`config.mk`:
```
export PLATFORM = asap7
export DESIGN_NAME = l0p_width_change_ctrl
export DESIGN_NICKNAME = d
export VERILOG_FILES = /design/src/rtl/l0p_width_change_ctrl.sv
export SDC_FILE = /design/constraint.sdc
export NUM_CORES = 1
export LEC_CHECK = 0
export BUFFER_PORTS_ARGS = -buffer_cell BUFx2_ASAP7_75t_R
export CAP_MARGIN = 15
export CORE_UTILIZATION = 24
export CORNER = BC
export DETAILED_ROUTE_END_ITERATION = 8
export SETUP_SLACK_MARGIN = 2.0
export SKIP_CTS_REPAIR_TIMING = 1
export SYNTH_ARGS = -nofsm -noshare
export SYNTH_HDL_FRONTEND = slang
export SYNTH_SLANG_ARGS = --single-unit
```
`constraint.sdc`:
```
# times in ps, capacitances in fF
create_clock -name clk -period 359 [get_ports clk]
set_input_delay 17.95 -clock clk [delete_from_list [all_inputs] [get_ports clk]]
set_output_delay 17.95 -clock clk [all_outputs]
set_load 1 [all_outputs]
```
`src/rtl/l0p_width_change_ctrl.sv`:
```
// l0p_width_change_ctrl: L0p link-width negotiation controller.
// Consumes decoded link-management DLLP fields, runs the local request /
// remote response handshake, drives outbound L0p DLLP fields and tracks
// the negotiated link width.
// Optional build macro L0P_STATS_EN adds saturating NAK / timeout counters.
module l0p_width_change_ctrl #(
   parameter logic [2:0] MAX_WIDTH_CODE = 3'd4,
   parameter int         TIMEOUT_CYCLES = 1024,
   parameter logic [3:0] CMD_REQ        = 4'h1,
   parameter logic [3:0] CMD_ACK        = 4'h2,
   parameter logic [3:0] CMD_NAK        = 4'h3
) (
   input  logic        clk,
   input  logic        rst,
   input  logic        rx_valid,
   input  logic        rx_is_lm,
   input  logic        rx_is_l0p,
   input  logic [3:0]  rx_cmd,
   input  logic [2:0]  rx_width,
   input  logic        local_req_valid,
   input  logic [2:0]  local_req_width,
   output logic        local_req_ready,
   input  logic        local_priority,
   output logic        req_done,
   output logic        req_status,
   output logic        tx_valid,
   input  logic        tx_ready,
   output logic [3:0]  tx_cmd,
   output logic [2:0]  tx_width,
   output logic        tx_priority,
   output logic [2:0]  cur_width,
   output logic        width_change,
   output logic        busy,
`ifdef L0P_STATS_EN
   output logic [15:0] nak_count,
   output logic [15:0] timeout_count,
`endif
   output logic        timeout_err
);

   localparam int            TW    = (TIMEOUT_CYCLES > 2) ? $clog2(TIMEOUT_CYCLES) : 1;
   localparam logic [TW-1:0] TLAST = TW'(TIMEOUT_CYCLES - 1);

   typedef enum logic [1:0] {IDLE, TX_REQ, WAIT_RSP, TX_RSP} state_t;

   state_t        state_q, state_d;
   logic [TW-1:0] timer_q, timer_d;
   logic [2:0]    pend_width_q, pend_width_d;
   logic [2:0]    rsp_width_q, rsp_width_d;
   logic [3:0]    rsp_cmd_q, rsp_cmd_d;
   logic [2:0]    cur_width_q, cur_width_d;
   logic          tx_valid_q, tx_valid_d;
   logic [3:0]    tx_cmd_q, tx_cmd_d;
   logic [2:0]    tx_width_q, tx_width_d;
   logic          tx_priority_q, tx_priority_d;
   logic          width_change_q, width_change_d;
   logic          req_done_q, req_done_d;
   logic          req_status_q, req_status_d;
   logic          timeout_err_q, timeout_err_d;
`ifdef L0P_STATS_EN
   logic [15:0]   nak_count_q, nak_count_d;
   logic [15:0]   timeout_count_q, timeout_count_d;
`endif

   logic       rx_hit, rx_hit_req, rx_ack, rx_nak, rx_legal, tx_fire;
   logic       local_accept, local_bad;
   logic [3:0] rsp_cmd_new;

   function automatic logic [15:0] sat_inc16(input logic [15:0] v);
      return (v == 16'hFFFF) ? v : v + 16'd1;
   endfunction

   assign rx_hit          = rx_valid & rx_is_lm & rx_is_l0p;
   assign rx_hit_req      = rx_hit & (rx_cmd == CMD_REQ);
   assign rx_ack          = rx_hit & (rx_cmd == CMD_ACK);
   assign rx_nak          = rx_hit & (rx_cmd == CMD_NAK);
   assign rx_legal        = (rx_width <= MAX_WIDTH_CODE);
   assign rsp_cmd_new     = rx_legal ? CMD_ACK : CMD_NAK;
   assign tx_fire         = tx_valid_q & tx_ready;
   assign local_req_ready = (state_q == IDLE) & ~rx_hit_req;
   assign local_accept    = local_req_valid & local_req_ready;
   assign local_bad       = (local_req_width > MAX_WIDTH_CODE) | (local_req_width == cur_width_q);

   // Next-state, handshake and registered-output computation
   always_comb begin
      state_d        = state_q;
      timer_d        = timer_q;
      pend_width_d   = pend_width_q;
      rsp_width_d    = rsp_width_q;
      rsp_cmd_d      = rsp_cmd_q;
      cur_width_d    = cur_width_q;
      tx_valid_d     = tx_valid_q;
      tx_cmd_d       = tx_cmd_q;
      tx_width_d     = tx_width_q;
      tx_priority_d  = local_priority;
      width_change_d = 1'b0;
      req_done_d     = 1'b0;
      req_status_d   = 1'b0;
      timeout_err_d  = 1'b0;
`ifdef L0P_STATS_EN
      nak_count_d     = nak_count_q;
      timeout_count_d = timeout_count_q;
`endif
      case (state_q)
         IDLE: begin
            if (rx_hit_req) begin
               rsp_width_d = rx_width;
               rsp_cmd_d   = rsp_cmd_new;
               tx_valid_d  = 1'b1;
               tx_cmd_d    = rsp_cmd_new;
               tx_width_d  = rx_width;
               state_d     = TX_RSP;
            end else if (local_accept) begin
               if (local_bad) begin
                  req_done_d   = 1'b1;
                  req_status_d = 1'b1;
               end else begin
                  pend_width_d = local_req_width;
                  tx_valid_d   = 1'b1;
                  tx_cmd_d     = CMD_REQ;
                  tx_width_d   = local_req_width;
                  state_d      = TX_REQ;
               end
            end
         end
         TX_REQ: begin
            if (tx_fire) begin
               tx_valid_d = 1'b0;
               timer_d    = '0;
               state_d    = WAIT_RSP;
            end
         end
         WAIT_RSP: begin
            timer_d = timer_q + TW'(1);
            if (rx_ack && (rx_width == pend_width_q)) begin
               cur_width_d    = pend_width_q;
               width_change_d = 1'b1;
               req_done_d     = 1'b1;
               state_d        = IDLE;
            end else if (rx_ack || rx_nak) begin
               req_done_d   = 1'b1;
               req_status_d = 1'b1;
               state_d      = IDLE;
`ifdef L0P_STATS_EN
               if (rx_nak) nak_count_d = sat_inc16(nak_count_q);
`endif
            end else if (rx_hit_req && !local_priority) begin
               req_done_d   = 1'b1;
               req_status_d = 1'b1;
               rsp_width_d  = rx_width;
               rsp_cmd_d    = rsp_cmd_new;
               tx_valid_d   = 1'b1;
               tx_cmd_d     = rsp_cmd_new;
               tx_width_d   = rx_width;
               state_d      = TX_RSP;
            end else if (timer_q == TLAST) begin
               timeout_err_d = 1'b1;
               req_done_d    = 1'b1;
               req_status_d  = 1'b1;
               state_d       = IDLE;
`ifdef L0P_STATS_EN
               timeout_count_d = sat_inc16(timeout_count_q);
`endif
            end
         end
         TX_RSP: begin
            if (tx_fire) begin
               tx_valid_d = 1'b0;
               state_d    = IDLE;
               if (rsp_cmd_q == CMD_ACK) begin
                  cur_width_d    = rsp_width_q;
                  width_change_d = 1'b1;
               end
            end
         end
         default: state_d = IDLE;
      endcase
   end

   // Control and output registers with synchronous reset
   always_ff @(posedge clk) begin
      if (rst) begin
         state_q        <= IDLE;
         timer_q        <= '0;
         cur_width_q    <= MAX_WIDTH_CODE;
         tx_valid_q     <= 1'b0;
         tx_cmd_q       <= 4'h0;
         tx_width_q     <= 3'd0;
         tx_priority_q  <= 1'b0;
         width_change_q <= 1'b0;
         req_done_q     <= 1'b0;
         req_status_q   <= 1'b0;
         timeout_err_q  <= 1'b0;
`ifdef L0P_STATS_EN
         nak_count_q     <= 16'd0;
         timeout_count_q <= 16'd0;
`endif
      end else begin
         state_q        <= state_d;
         timer_q        <= timer_d;
         cur_width_q    <= cur_width_d;
         tx_valid_q     <= tx_valid_d;
         tx_cmd_q       <= tx_cmd_d;
         tx_width_q     <= tx_width_d;
         tx_priority_q  <= tx_priority_d;
         width_change_q <= width_change_d;
         req_done_q     <= req_done_d;
         req_status_q   <= req_status_d;
         timeout_err_q  <= timeout_err_d;
`ifdef L0P_STATS_EN
         nak_count_q     <= nak_count_d;
         timeout_count_q <= timeout_count_d;
`endif
      end
   end

   // Latched request/response fields, only meaningful once loaded
   always_ff @(posedge clk) begin
      pend_width_q <= pend_width_d;
      rsp_width_q  <= rsp_width_d;
      rsp_cmd_q    <= rsp_cmd_d;
   end

   assign busy         = (state_q != IDLE);
   assign cur_width    = cur_width_q;
   assign tx_valid     = tx_valid_q;
   assign tx_cmd       = tx_cmd_q;
   assign tx_width     = tx_width_q;
   assign tx_priority  = tx_priority_q;
   assign width_change = width_change_q;
   assign req_done     = req_done_q;
   assign req_status   = req_status_q;
   assign timeout_err  = timeout_err_q;
`ifdef L0P_STATS_EN
   assign nak_count     = nak_count_q;
   assign timeout_count = timeout_count_q;
`endif

endmodule

```
* Yosys cells after proc, flatten, opt, wreduce, memory -nomap -nowiden *
Cells that the tools add are included.

operators by class
  add/subtract/negate cells = 1
  multipliers = 0
  div/mod/pow operators = 0
  order comparisons = 2
  equal/unequal tests = 22
  shift operators = 0
  muxes and demuxes = 57
  bitwise logic cells = 12
  reduce and logical (&&, ||, !) cells = 18

operators with widths
  kind                                                  number
  2-to-1 mux 3 bit                                      10
  2-to-1 mux 4 bit                                      7
  one-hot mux 10 bit (2 select lines)                   1
  2-to-1 mux 1 bit                                      19
  2-to-1 mux 2 bit                                      9
  one-hot mux 3 bit (2 select lines)                    3
  != test 2 bit (second input constant)                 8
  one-hot mux 4 bit (2 select lines)                    2
  equality test 4 x 2 -> 1 bit (second input constant)  3
  AND reduction 6 bit                                   2
  adder 10 x 1 -> 10 bit (second input constant)        1
  equality test 10 bit (second input constant)          1
  2-to-1 mux 10 bit                                     1
  AND reduction 5 bit                                   2
  AND 1 bit                                             8
  one-hot mux 2 bit (4 select lines)                    1
  AND reduction 4 bit                                   2
  nonzero test 2 bit                                    4
  equality test 3 bit                                   2
  != test 3 bit (second input constant)                 2
  one-hot mux 1 bit (2 select lines)                    3
  != test 5 bit (second input constant)                 1
  OR reduction 5 bit                                    1
  equality test 2 bit (second input constant)           2
  14 further kinds                                      17

storage, ports and cells
  register bits after elaboration = 38
  latch bits = 0
  memory bits (writable) = 0
  ROM bits = 0
  input port bits = 18
  output and inout port bits = 18
  word-level logic and storage cells = 126
  memories = 0

* Logic depth before layout (Yosys ltp) *
Gate-level depths: netlist of the first run.

  depth after elaboration = 9
  depth in mapped cells = 7
  depth with buffers taken out = 7

* Worst setup path before layout of the first run *
No wires, ideal clock.

  path type = reg-to-reg
  start point = register timer_q[0]
  end point = register req_status_q, in the netlist req_status
  setup time = 14.9 ps
  arrival time = 181.6 ps
  required time = 344.1 ps
  slack = 162.5 ps
  cell stages (with the launch flop) = 8
  buffers on the path = 1
  clock period less this slack = 196.5 ps
  path through = DFFHQNx1 -> BUFx6f -> OR4x2 -> OR4x1 -> OA22x2 -> NOR2x1 -> OA211x2 -> AND2x4

between the ends
  cells in the longest elaborated chain, start to end = 6

ends and longest elaborated chain
  item                                line  RTL
  from (decl)                         47    logic [TW-1:0] timer_q, timer_d;
  from (signal assigned)              200   timer_q <= timer_d;
  equality test 10 bit                156   end else if (timer_q == TLAST) begin
  2-to-1 mux 1 bit                    156
  2-to-1 mux 1 bit                    147   end else if (rx_hit_req && !local_priority) begin
  2-to-1 mux 1 bit                    140   end else if (rx_ack || rx_nak) begin
  2-to-1 mux 1 bit                    135   if (rx_ack && (rx_width == pend_width_q)) begin
  one-hot mux 1 bit (2 select lines)  104   case (state_q)
  to (signal assigned)                208   req_status_q <= req_status_d;
  to (decl)                           58    logic req_status_q, req_status_d;

No other way between the ends.
A chain may end at the register's enable or synchronous reset.

* Worst setup path in the final report of the first run *
Ends and elaborated chain as after synthesis.

==> flow_metrics.env, run 1 <==
export IMPL_synth_seq_cells=33
export IMPL_synth_async_reset_ratio=0
export IMPL_ys_seq_area_frac=0.360
export IMPL_clockRootBuffer="BUFx2"
export IMPL_insertion_delay_ps=39
export IMPL_rows=38
export IMPL_dieArea_um2=157
export IMPL_syn_cell_area_um2=26.7
export IMPL_synth_cell_type_count=34
export IMPL_grt_pass1_vias=1871
export IMPL_clock_sinks=33
export IMPL_cp_cell_sequence="OR4x2, OR4x1, OA22x2, NOR2x1, OA211x2, AND2x4"
export IMPL_path_class="flop to flop"
export IMPL_multiInputGateArea_um2=14.7
export IMPL_grt_max_degree=16
export IMPL_wl_m3_um=250
export IMPL_io_buffers=33
export IMPL_setup_ws_ps=151
export IMPL_syn_avg_cell_area_um2=0.124
export IMPL_critPathCaptureType="flop"
export IMPL_cp_required_ps=391
export IMPL_skew_ps=2.96
export IMPL_drc_errors=0
export IMPL_grt_pass1_wl_um=862
export IMPL_reg2reg_depth=6
export IMPL_antennaDiodeCount=0
export IMPL_relSlewSlack=0.749
export IMPL_worstPathMaxFanout=8
export IMPL_max_slew_worst_pin_slew_ps=80.2
export IMPL_grt_overflow=0
export IMPL_hold_violations=0
export IMPL_peakVddDrop_v=0.00279
export IMPL_setup_viol=0
export IMPL_cp_depth=6
export IMPL_fp_coreArea_um2=107
export IMPL_nFillCells=492
export IMPL_numCtsBuffers=5
export IMPL_clk_path_buf_depth=2
export IMPL_crit_slowest_cell="DFFHQNx1"
export IMPL_synthTopCellsByArea="DFFHQNx1 (36%), OA21x2 (6.1%), AO21x1 (5.9%), INVx1 (5.4%), AOI21x1 (4.8%)"
export IMPL_dpl_worst_slack_ps=149
export IMPL_wl_per_cell_um=1.61
export IMPL_cts_tree="built"
export IMPL_power_density_nw_per_um2=12600
export IMPL_max_cap_violations=0
export IMPL_die_h_um=12.5
export IMPL_synth_flop_cell="DFFHQNx1"
export IMPL_seq_area_um2=9.62
export IMPL_ios=36
export IMPL_start_util=0.249
export IMPL_h_tree_depth=2
export IMPL_vias_per_cell=5.93
export IMPL_clk_pin_slew_ps=26
export IMPL_path_buf_inv=0
export IMPL_outcome="completed"
export IMPL_route_m4_wl_um=42
export IMPL_fmax_mhz=4800
export IMPL_tns_ps=0
export IMPL_first_pass_iters=3
export IMPL_drive_above_1_share=0.384
export IMPL_final_nets=272
export IMPL_critPathLaunchType="flop"
export IMPL_yosysTopAreaCell="DFFHQNx1"
export IMPL_drt_iter0_drc=48
export IMPL_fp_dieW_um=12.5
export IMPL_drtAntennaViolNets=0
export IMPL_dp_cells=316
export IMPL_ys_warn_count=1
export IMPL_grt_usage=0.0412
export IMPL_fin_crit_sh=0.580
export IMPL_grt_setup_unrepaired="false"
export IMPL_wl_m2_um=218
export IMPL_p_leak_nw=18.9
export IMPL_route_vias_total=1963
export IMPL_fin_cells=331
export IMPL_gp_congestion=0.519
export IMPL_min_period_ps=208
export IMPL_crit_family="simple AND/OR/NAND/NOR gates"
export IMPL_crit_arrival_ps=240
export IMPL_syn2layout_area_growth_pct=19.8
export IMPL_yosysTopAreaCellShare=0.360
export IMPL_slowest_delay_ps=59
export IMPL_dp_hpwl_um=418
export IMPL_min_path_cells=2
export IMPL_wl_um=532
export IMPL_worstHoldPathType="primary input to flop"
export IMPL_slew_viol_final=0
export IMPL_syn_inst=215
export IMPL_synthTopCellsByCount="DFFHQNx1 (33), INVx1 (33), AO21x1 (18)"
==> report_power, final <==
group	leakage, nW	internal, W	switching (W)	total [W]
sequential	5.23	0.000164	0.0000164	0.000181
combinational	12.8	0.0000572	0.0000478	0.000105
clock	0.810	0.0000640	0.0000536	0.000118
==> per-layer routing <==
layer  share of wire  vias to the layer above  track usage
M7                 0                        -            0
M5             0.038                        0       0.0130
M4             0.079                       25       0.0171
M6                 0                        0            0
M2              0.41                     1044       0.0936
M3              0.47                       86       0.0778
M1                 -                      808            -
==> flip-flops by register name (all words and copies together), names as in the netlist, 2 cells and up <==
name          cells
cur_width         3
tx_cmd            2
rsp_width_q       3
state_q           2
tx_width          3
timer_q          10
pend_width_q      3
==> cells in the final DEF (no fill, tap or decap), drive strengths merged, types with 4 or more instances in the layout <==
master  Yosys  layout
AND2        8       8
AND3        5       5
AO21       20      20
AOI21      11      11
AOI211      5       5
BUF         9      47
DFFHQN     33      33
INV        34      35
NAND2      10      10
NOR2       14      14
OA21       16      16
OA211       7       7
OAI21       4       4
OR2         4       4
OR3        12      12
OR4         6       6
XNOR2       4       4
==> path summary, 6_finish.rpt <==
| kind | from | endpoint | slack [ps] |
|---|---|---|---|
| worst max-delay path | timer_q[0] | req_status | 151 |
| worst min-delay path | rst | timer_q[8] | 0.02 |
| worst max register to register | timer_q[0] | req_status | 151 |
| worst min register to register | rsp_cmd_q[0] | rsp_cmd_q[0] | 37 |
==> through the flow <==
stage	power, W	util	area (um2)	hold slack, ps
after detailed placement	0.000290	0.284	30.5	34.8
after global placement	0.000291	0.284	30.5	34.5
after floorplan	0.000271	-	26.8	20.9
final	0.000403	0.298	32.0	0.0245
after global routing	0.000416	0.298	32.0	0.494
after CTS	0.000404	0.293	31.5	-9.56
==> cell families after synthesis <==
logic type | after synthesis | share of synthesized area
compound gates | 68 | 0.290
simple gates | 66 | 0.235
buf+inv | 43 | 0.0895
flops | 33 | 0.360
xor+xnor | 4 | 0.0240
other cells | 1 | 0.00164
==> worst register-to-register path: cells and delay by family, from the launching register on <==
family             cells  stage delay, ps
AOI/OAI and AO/OA      2              45
DFF                    1              59
and+or+nand+nor        4              98
==> final cells by class <==
cell class,instances,share of cell area
Sequential cell,33,0.301
Timing Repair Buffer,40,0.0912
Tap cell,76,0.0693
Tie cell,2,0.00273
Clock buffer,7,0.0287
Clock inverter,1,0.00228
Multi-Input combinational cell,138,0.458
Inverter,34,0.0469
(Power assumes the default switching activity.)
==> inputs of run 2 (changes only) <==
- clock period: 359 -> 180 ps (I/O delays scaled with it)
==> run 2 against run 1 <==
Compared with the run above: the flow now finishes with violations (setup timing); worst hold slack improved by 2.5 ps; sequential share of layout area decreased by 1.8 points; critical path depth unchanged; clock power increased by 35%; critical path type unchanged; critical endpoint is now tx_width[2].
==> flow_metrics.env, run 2 (synthesized netlist as in run 1, its figures left out) <==
export IMPL_critPathCaptureType="flop"
export IMPL_power_net_switching_w=0.000233
export IMPL_dpl_worst_slack_ps=-9.70
export IMPL_fmax_mhz=5410
export IMPL_worstHoldPathType="primary input to flop"
export IMPL_path_class="flop to flop"
export IMPL_dieArea_um2=157
export IMPL_die_h_um=12.5
export IMPL_start_util=0.249
export IMPL_worstPathMaxFanout=6
export IMPL_antennaDiodeCount=0
export IMPL_rows=38
export IMPL_mostFrequentLayoutCells="BUFx2 (52), INVx1 (33), DFFHQNx1 (33)"
export IMPL_wl_um=565
export IMPL_grt_pass1_wl_um=922
export IMPL_clk_path_buf_depth=2
export IMPL_final_area_um2=34.1
export IMPL_worst_hold_slack_ps=2.55
export IMPL_drive_above_1_share=0.447
export IMPL_drt_iter0_drc=39
export IMPL_largest_reg_flops=10
export IMPL_fin_cells=360
export IMPL_reg2reg_depth=6
export IMPL_clock_power_share=0.209
export IMPL_cts_tree="built"
export IMPL_grt_overflow=0
export IMPL_cp_endpoint="tx_width[2]"
export IMPL_grt_usage=0.0440
export IMPL_max_slew_worst_pin_slew_ps=65.8
export IMPL_grt_setup_unrepaired="true"
export IMPL_final_nets=301
export IMPL_place_area_um2=32.5
export IMPL_critPathLaunchType="flop"
export IMPL_gp_congestion=0.527
export IMPL_numCtsBuffers=5
export IMPL_rrSetupSlack_ps=-5
export IMPL_setup_viol=9
export IMPL_io_buffers=33
export IMPL_slew_viol_final=0
export IMPL_peakVddDrop_v=0.00398
export IMPL_top_register="timer_q"
export IMPL_clockRootBuffer="BUFx2"
export IMPL_sw_frac_of_total=0.307
export IMPL_grt_pass1_vias=1963
export IMPL_seqPwrFrac=0.460
export IMPL_drtAntennaViolNets=0
export IMPL_outcome="complete, but fails checks"
export IMPL_layout_commonest_cell="BUFx2"
export IMPL_p_leak_nw=21.5
export IMPL_dp_hpwl_um=450
export IMPL_syn2layout_area_growth_pct=27.6
export IMPL_min_period_ps=185
export IMPL_r2r_start="cur_width[1]"
export IMPL_relSlewSlack=0.794
export IMPL_wl_per_cell_um=1.57
export IMPL_internal_power_w=0.000525
export IMPL_route_vias_total=2043
export IMPL_fin_crit_sh=1.03
export IMPL_clock_sinks=33
export IMPL_insertion_delay_ps=38
export IMPL_clk_pin_slew_ps=22
export IMPL_grt_max_degree=14
export IMPL_drc_errors=0
export IMPL_hold_violations=0
export IMPL_ios=36
export IMPL_nFillCells=510
export IMPL_max_cap_violations=0
export IMPL_crit_start="cur_width[1]"
export IMPL_dp_cells=339
export IMPL_h_tree_depth=2
export IMPL_cp_required_ps=210
export IMPL_crit_arrival_ps=215
export IMPL_power_density_nw_per_um2=22300
export IMPL_setup_ws_ps=-4.75
export IMPL_fp_coreArea_um2=107
export IMPL_vias_per_cell=5.68
export IMPL_comb_power_share=0.331
export IMPL_first_pass_iters=3
export IMPL_skew_ps=3.01
export IMPL_regToRegEndpoint="tx_width[2]"
export IMPL_violations="setup timing"
export IMPL_fp_dieW_um=12.5
==> run 2: routing by layer <==
layer  vias up  track usage  wire (um)
M1         866            -          -
M7           -            0          0
M4          20       0.0198         29
M2        1090       0.0960        238
M6           0            0          0
M5           0       0.0110         13
M3          67       0.0871        284
==> run 2: power groups by stage <==
stage,combinational (W),clock [W],sequential (W)
global placement,0.000245,0,0.000361
CTS,0.000247,0.000162,0.000349
floorplan,0.000177,0,0.000361
global route,0.000264,0.000170,0.000351
finish,0.000251,0.000159,0.000349
detailed placement,0.000245,0,0.000361
==> run 2: metrics by stage <==
stage	utilization	total power (W)	setup TNS, ps
2_1_floorplan	-	0.000539	-60.8
3_3_place_gp	0.302	0.000606	-59.6
3_5_place_dp	0.302	0.000606	-68.6
4_1_cts	0.308	0.000758	-23.3
5_1_grt	0.317	0.000786	-69.9
6_report	0.317	0.000758	-21.9
==> run 2: worst min-delay path by stage <==
| stage | startpoint | endpoint | slack (ps) | cells after the start |
|---|---|---|---|---|
| 3_3_place_gp | local_priority | tx_priority | 26 | 2 |
| 3_5_place_dp | local_priority | tx_priority | 26 | 2 |
| 5_1_grt | local_req_width[2] | pend_width_q[2] | 0.8 | 3 |
| 6_report | local_req_width[2] | pend_width_q[2] | 3 | 3 |
| 2_1_floorplan | local_priority | tx_priority | 12 | 1 |
| 4_1_cts | local_priority | tx_priority | -17 | 2 |
==> run 2: layout make-up <==
type                    instances  area [um2]  area share
multi-input cells             138        14.7       0.430
repair buffers                 69        5.37       0.157
flip-flops and latches         33        9.62       0.282
clock buffers                   7       0.554      0.0163
tie cells                       2      0.0875     0.00257
inverters                      34        1.50      0.0441
well taps                      76        2.22      0.0650
clock inverters                 1      0.0729     0.00214
==> run 2: critical path, stage by stage (launching register included) <==
cell and delay [ps]:
DFFHQNx1 50, XNOR2x2 28, OR3x1 22, AO31x2 17, AO21x2 24, NAND2x2 15, OA211x2 22
==> inputs of run 3 (changes only) <==
- ABC_AREA: unset -> 1
==> run 3 against run 2 <==
Compared with the run above: the flow now finishes without violations; wire length decreased by 3.7%; clock power increased by 43%; highest routed layer unchanged; first-iteration DRC count decreased by 15%; synthesized cell count increased by 13%; critical endpoint is now tx_width[1].
==> flow_metrics.env, run 3 <==
export IMPL_clock_sinks=33
export IMPL_syn_inst=243
export IMPL_place_area_um2=35.1
export IMPL_max_cap_violations=0
export IMPL_critPathCaptureType="flop"
export IMPL_crit_arrival_ps=203
export IMPL_antennaDiodeCount=0
export IMPL_crit_family="flip-flops"
export IMPL_synthTopCellsByArea="DFFHQNx1 (33%), NAND2x1 (8.9%), NOR2x1 (7.1%), OAI21x1 (6.7%), INVx1 (5.8%)"
export IMPL_syn2layout_area_growth_pct=26.8
export IMPL_wl_per_cell_um=1.39
export IMPL_fp_dieW_um=13.1
export IMPL_min_period_ps=170
export IMPL_synth_seq_cells=33
export IMPL_yosysMostFrequentCell="INVx1"
export IMPL_yosysTopAreaCellShare=0.327
export IMPL_cp_cell_sequence="XOR2x2, NAND2x1, OAI21x1, OAI21x1, NAND2x2, OAI21x1, NOR2x2"
export IMPL_grt_usage=0.0412
export IMPL_power_density_nw_per_um2=35900
export IMPL_final_core_utilization=0.313
export IMPL_first_pass_iters=3
export IMPL_layout_commonest_cell="BUFx2"
export IMPL_peakVddDrop_v=0.00949
export IMPL_largest_reg_flops=10
export IMPL_grt_max_degree=11
export IMPL_p_leak_nw=22.7
export IMPL_insertion_delay_ps=41
export IMPL_top_register="timer_q"
export IMPL_path_buf_inv=0
export IMPL_grt_pass1_vias=1992
export IMPL_rrSetupSlack_ps=10
export IMPL_max_slew_worst_pin_slew_ps=54.9
export IMPL_route_vias_total=2047
export IMPL_outcome="completed"
export IMPL_relSlewSlack=0.828
export IMPL_multiInputGateArea_um2=17.4
export IMPL_worstHoldPathType="primary input to flop"
export IMPL_final_area_um2=37.3
export IMPL_vias_per_cell=5.25
export IMPL_grt_setup_unrepaired="false"
export IMPL_synthTopCellsByCount="INVx1 (39), DFFHQNx1 (33), NAND2x1 (30)"
export IMPL_ys_warn_count=1
export IMPL_ios=36
export IMPL_drtAntennaViolNets=0
export IMPL_synth_cell_type_count=31
export IMPL_slowest_delay_ps=51
export IMPL_h_tree_depth=2
export IMPL_fp_coreArea_um2=119
export IMPL_synth_async_reset_ratio=0
export IMPL_nFillCells=569
export IMPL_wl_um=544
export IMPL_fin_crit_sh=0.947
export IMPL_clk_path_buf_depth=2
export IMPL_final_nets=327
export IMPL_hold_violations=0
export IMPL_slew_viol_final=0
export IMPL_grt_overflow=0
export IMPL_die_h_um=13.1
export IMPL_setup_viol=0
export IMPL_mostFrequentLayoutCells="BUFx2 (48), INVx1 (39), NAND2x1 (30), DFFHQNx1 (30), NOR2x1 (23)"
export IMPL_io_buffers=33
export IMPL_dp_hpwl_um=452
export IMPL_start_util=0.247
export IMPL_tns_ps=0
export IMPL_synth_flop_cell="DFFHQNx1"
export IMPL_cp_required_ps=213
export IMPL_skew_ps=2.11
export IMPL_clockRootBuffer="BUFx4"
export IMPL_yosysTopAreaCell="DFFHQNx1"
export IMPL_syn_cell_area_um2=29.4
export IMPL_drc_errors=0
export IMPL_gp_congestion=0.546
export IMPL_cts_tree="built"
export IMPL_path_class="flop to flop"
export IMPL_seq_area_um2=9.67
export IMPL_ys_seq_area_frac=0.327
export IMPL_drive_above_1_share=0.410
export IMPL_dieArea_um2=171
export IMPL_critPathLaunchType="flop"
export IMPL_crit_slowest_cell="DFFHQNx2"
export IMPL_drt_iter0_drc=33
export IMPL_syn_avg_cell_area_um2=0.121
export IMPL_path_common_cell="OAI21x1"
export IMPL_worstPathMaxFanout=10
export IMPL_clk_pin_slew_ps=16
export IMPL_rows=40
export IMPL_grt_pass1_wl_um=898
export IMPL_numCtsBuffers=5
export IMPL_fmax_mhz=5870
[run 3: cell count changes in the layout (fill, tap and decap cells not counted), moves of 5 or more]
cell,previous run,this run
NOR2x1,14,23
OA21x2,16,7
BUFx3,23,16
OR3x1,10,0
BUFx4,0,5
XOR2x2,0,5
INVx1,33,39
OAI21x1,4,17
NOR2x2,0,9
NAND2x1,9,30
[run 3: worst min-delay path: cells and delay by family]
family,cells,cell delay [ps]
buffers and inverters,3,35
and+or+nand+nor,1,9
[run 3: metal layers]
metal / GRT usage / part of all wire / vias to the layer above / wire, um
M4: 0.0179 / 0.088 / 17 / 48
M3: 0.0759 / 0.44 / 84 / 238
M2: 0.0975 / 0.44 / 1052 / 241
M1: - / - / 894 / -
M6: 0 / 0 / 0 / 0
M7: 0 / 0 / - / 0
M5: 0.0108 / 0.029 / 0 / 16
[run 3: path summary, 6_finish.rpt]
check | to | cells after the start | start
hold / removal | tx_priority | 4 | local_priority
hold reg to reg | cur_width[0] | 1 | cur_width[0]
setup / recovery | tx_width[1] | 7 | cur_width[1]
setup reg to reg | tx_width[1] | 7 | cur_width[1]
[run 3: per-stage QoR]
stage | total power [W] | hold slack (ps) | setup slack [ps] | cells
global route | 0.00139 | 1.09 | 3.02 | 390
detailed placement | 0.00112 | 29.2 | 4.25 | 367
finish | 0.00134 | 0.495 | 9.52 | 390
floorplan | 0.000965 | 12.6 | 2.51 | 244
global placement | 0.00111 | 29.0 | 8.36 | 367
CTS | 0.00134 | -16.0 | 7.17 | 375
[run 3: final cells by class]
| cell class | instances | area share |
|---|---|---|
| sequential | 33 | 0.259 |
| tie | 2 | 0.00235 |
| inverter | 43 | 0.0524 |
| clock buffer | 8 | 0.0262 |
| multi-input combinational | 160 | 0.466 |
| tap | 80 | 0.0626 |
| timing repair buffer | 64 | 0.131 |
[run 3: logic make-up after synthesis]
logic type                Yosys count  synth area share
and+or+nand+nor                    91             0.318
AOI/OAI and AO/OA                  62             0.232
buffers and inverters              49            0.0828
DFF                                33             0.327
xor gates and xnor gates            7            0.0382
other                               1           0.00149
[run 3: report_power, final]
group,internal [W],leakage [nW],switching (W),total [W]
clock,0.000130,0.783,0.0000973,0.000228
sequential,0.000382,5.38,0.0000516,0.000433
combinational,0.000314,16.6,0.000362,0.000676
total,0.000826,22.7,0.000511,0.00134
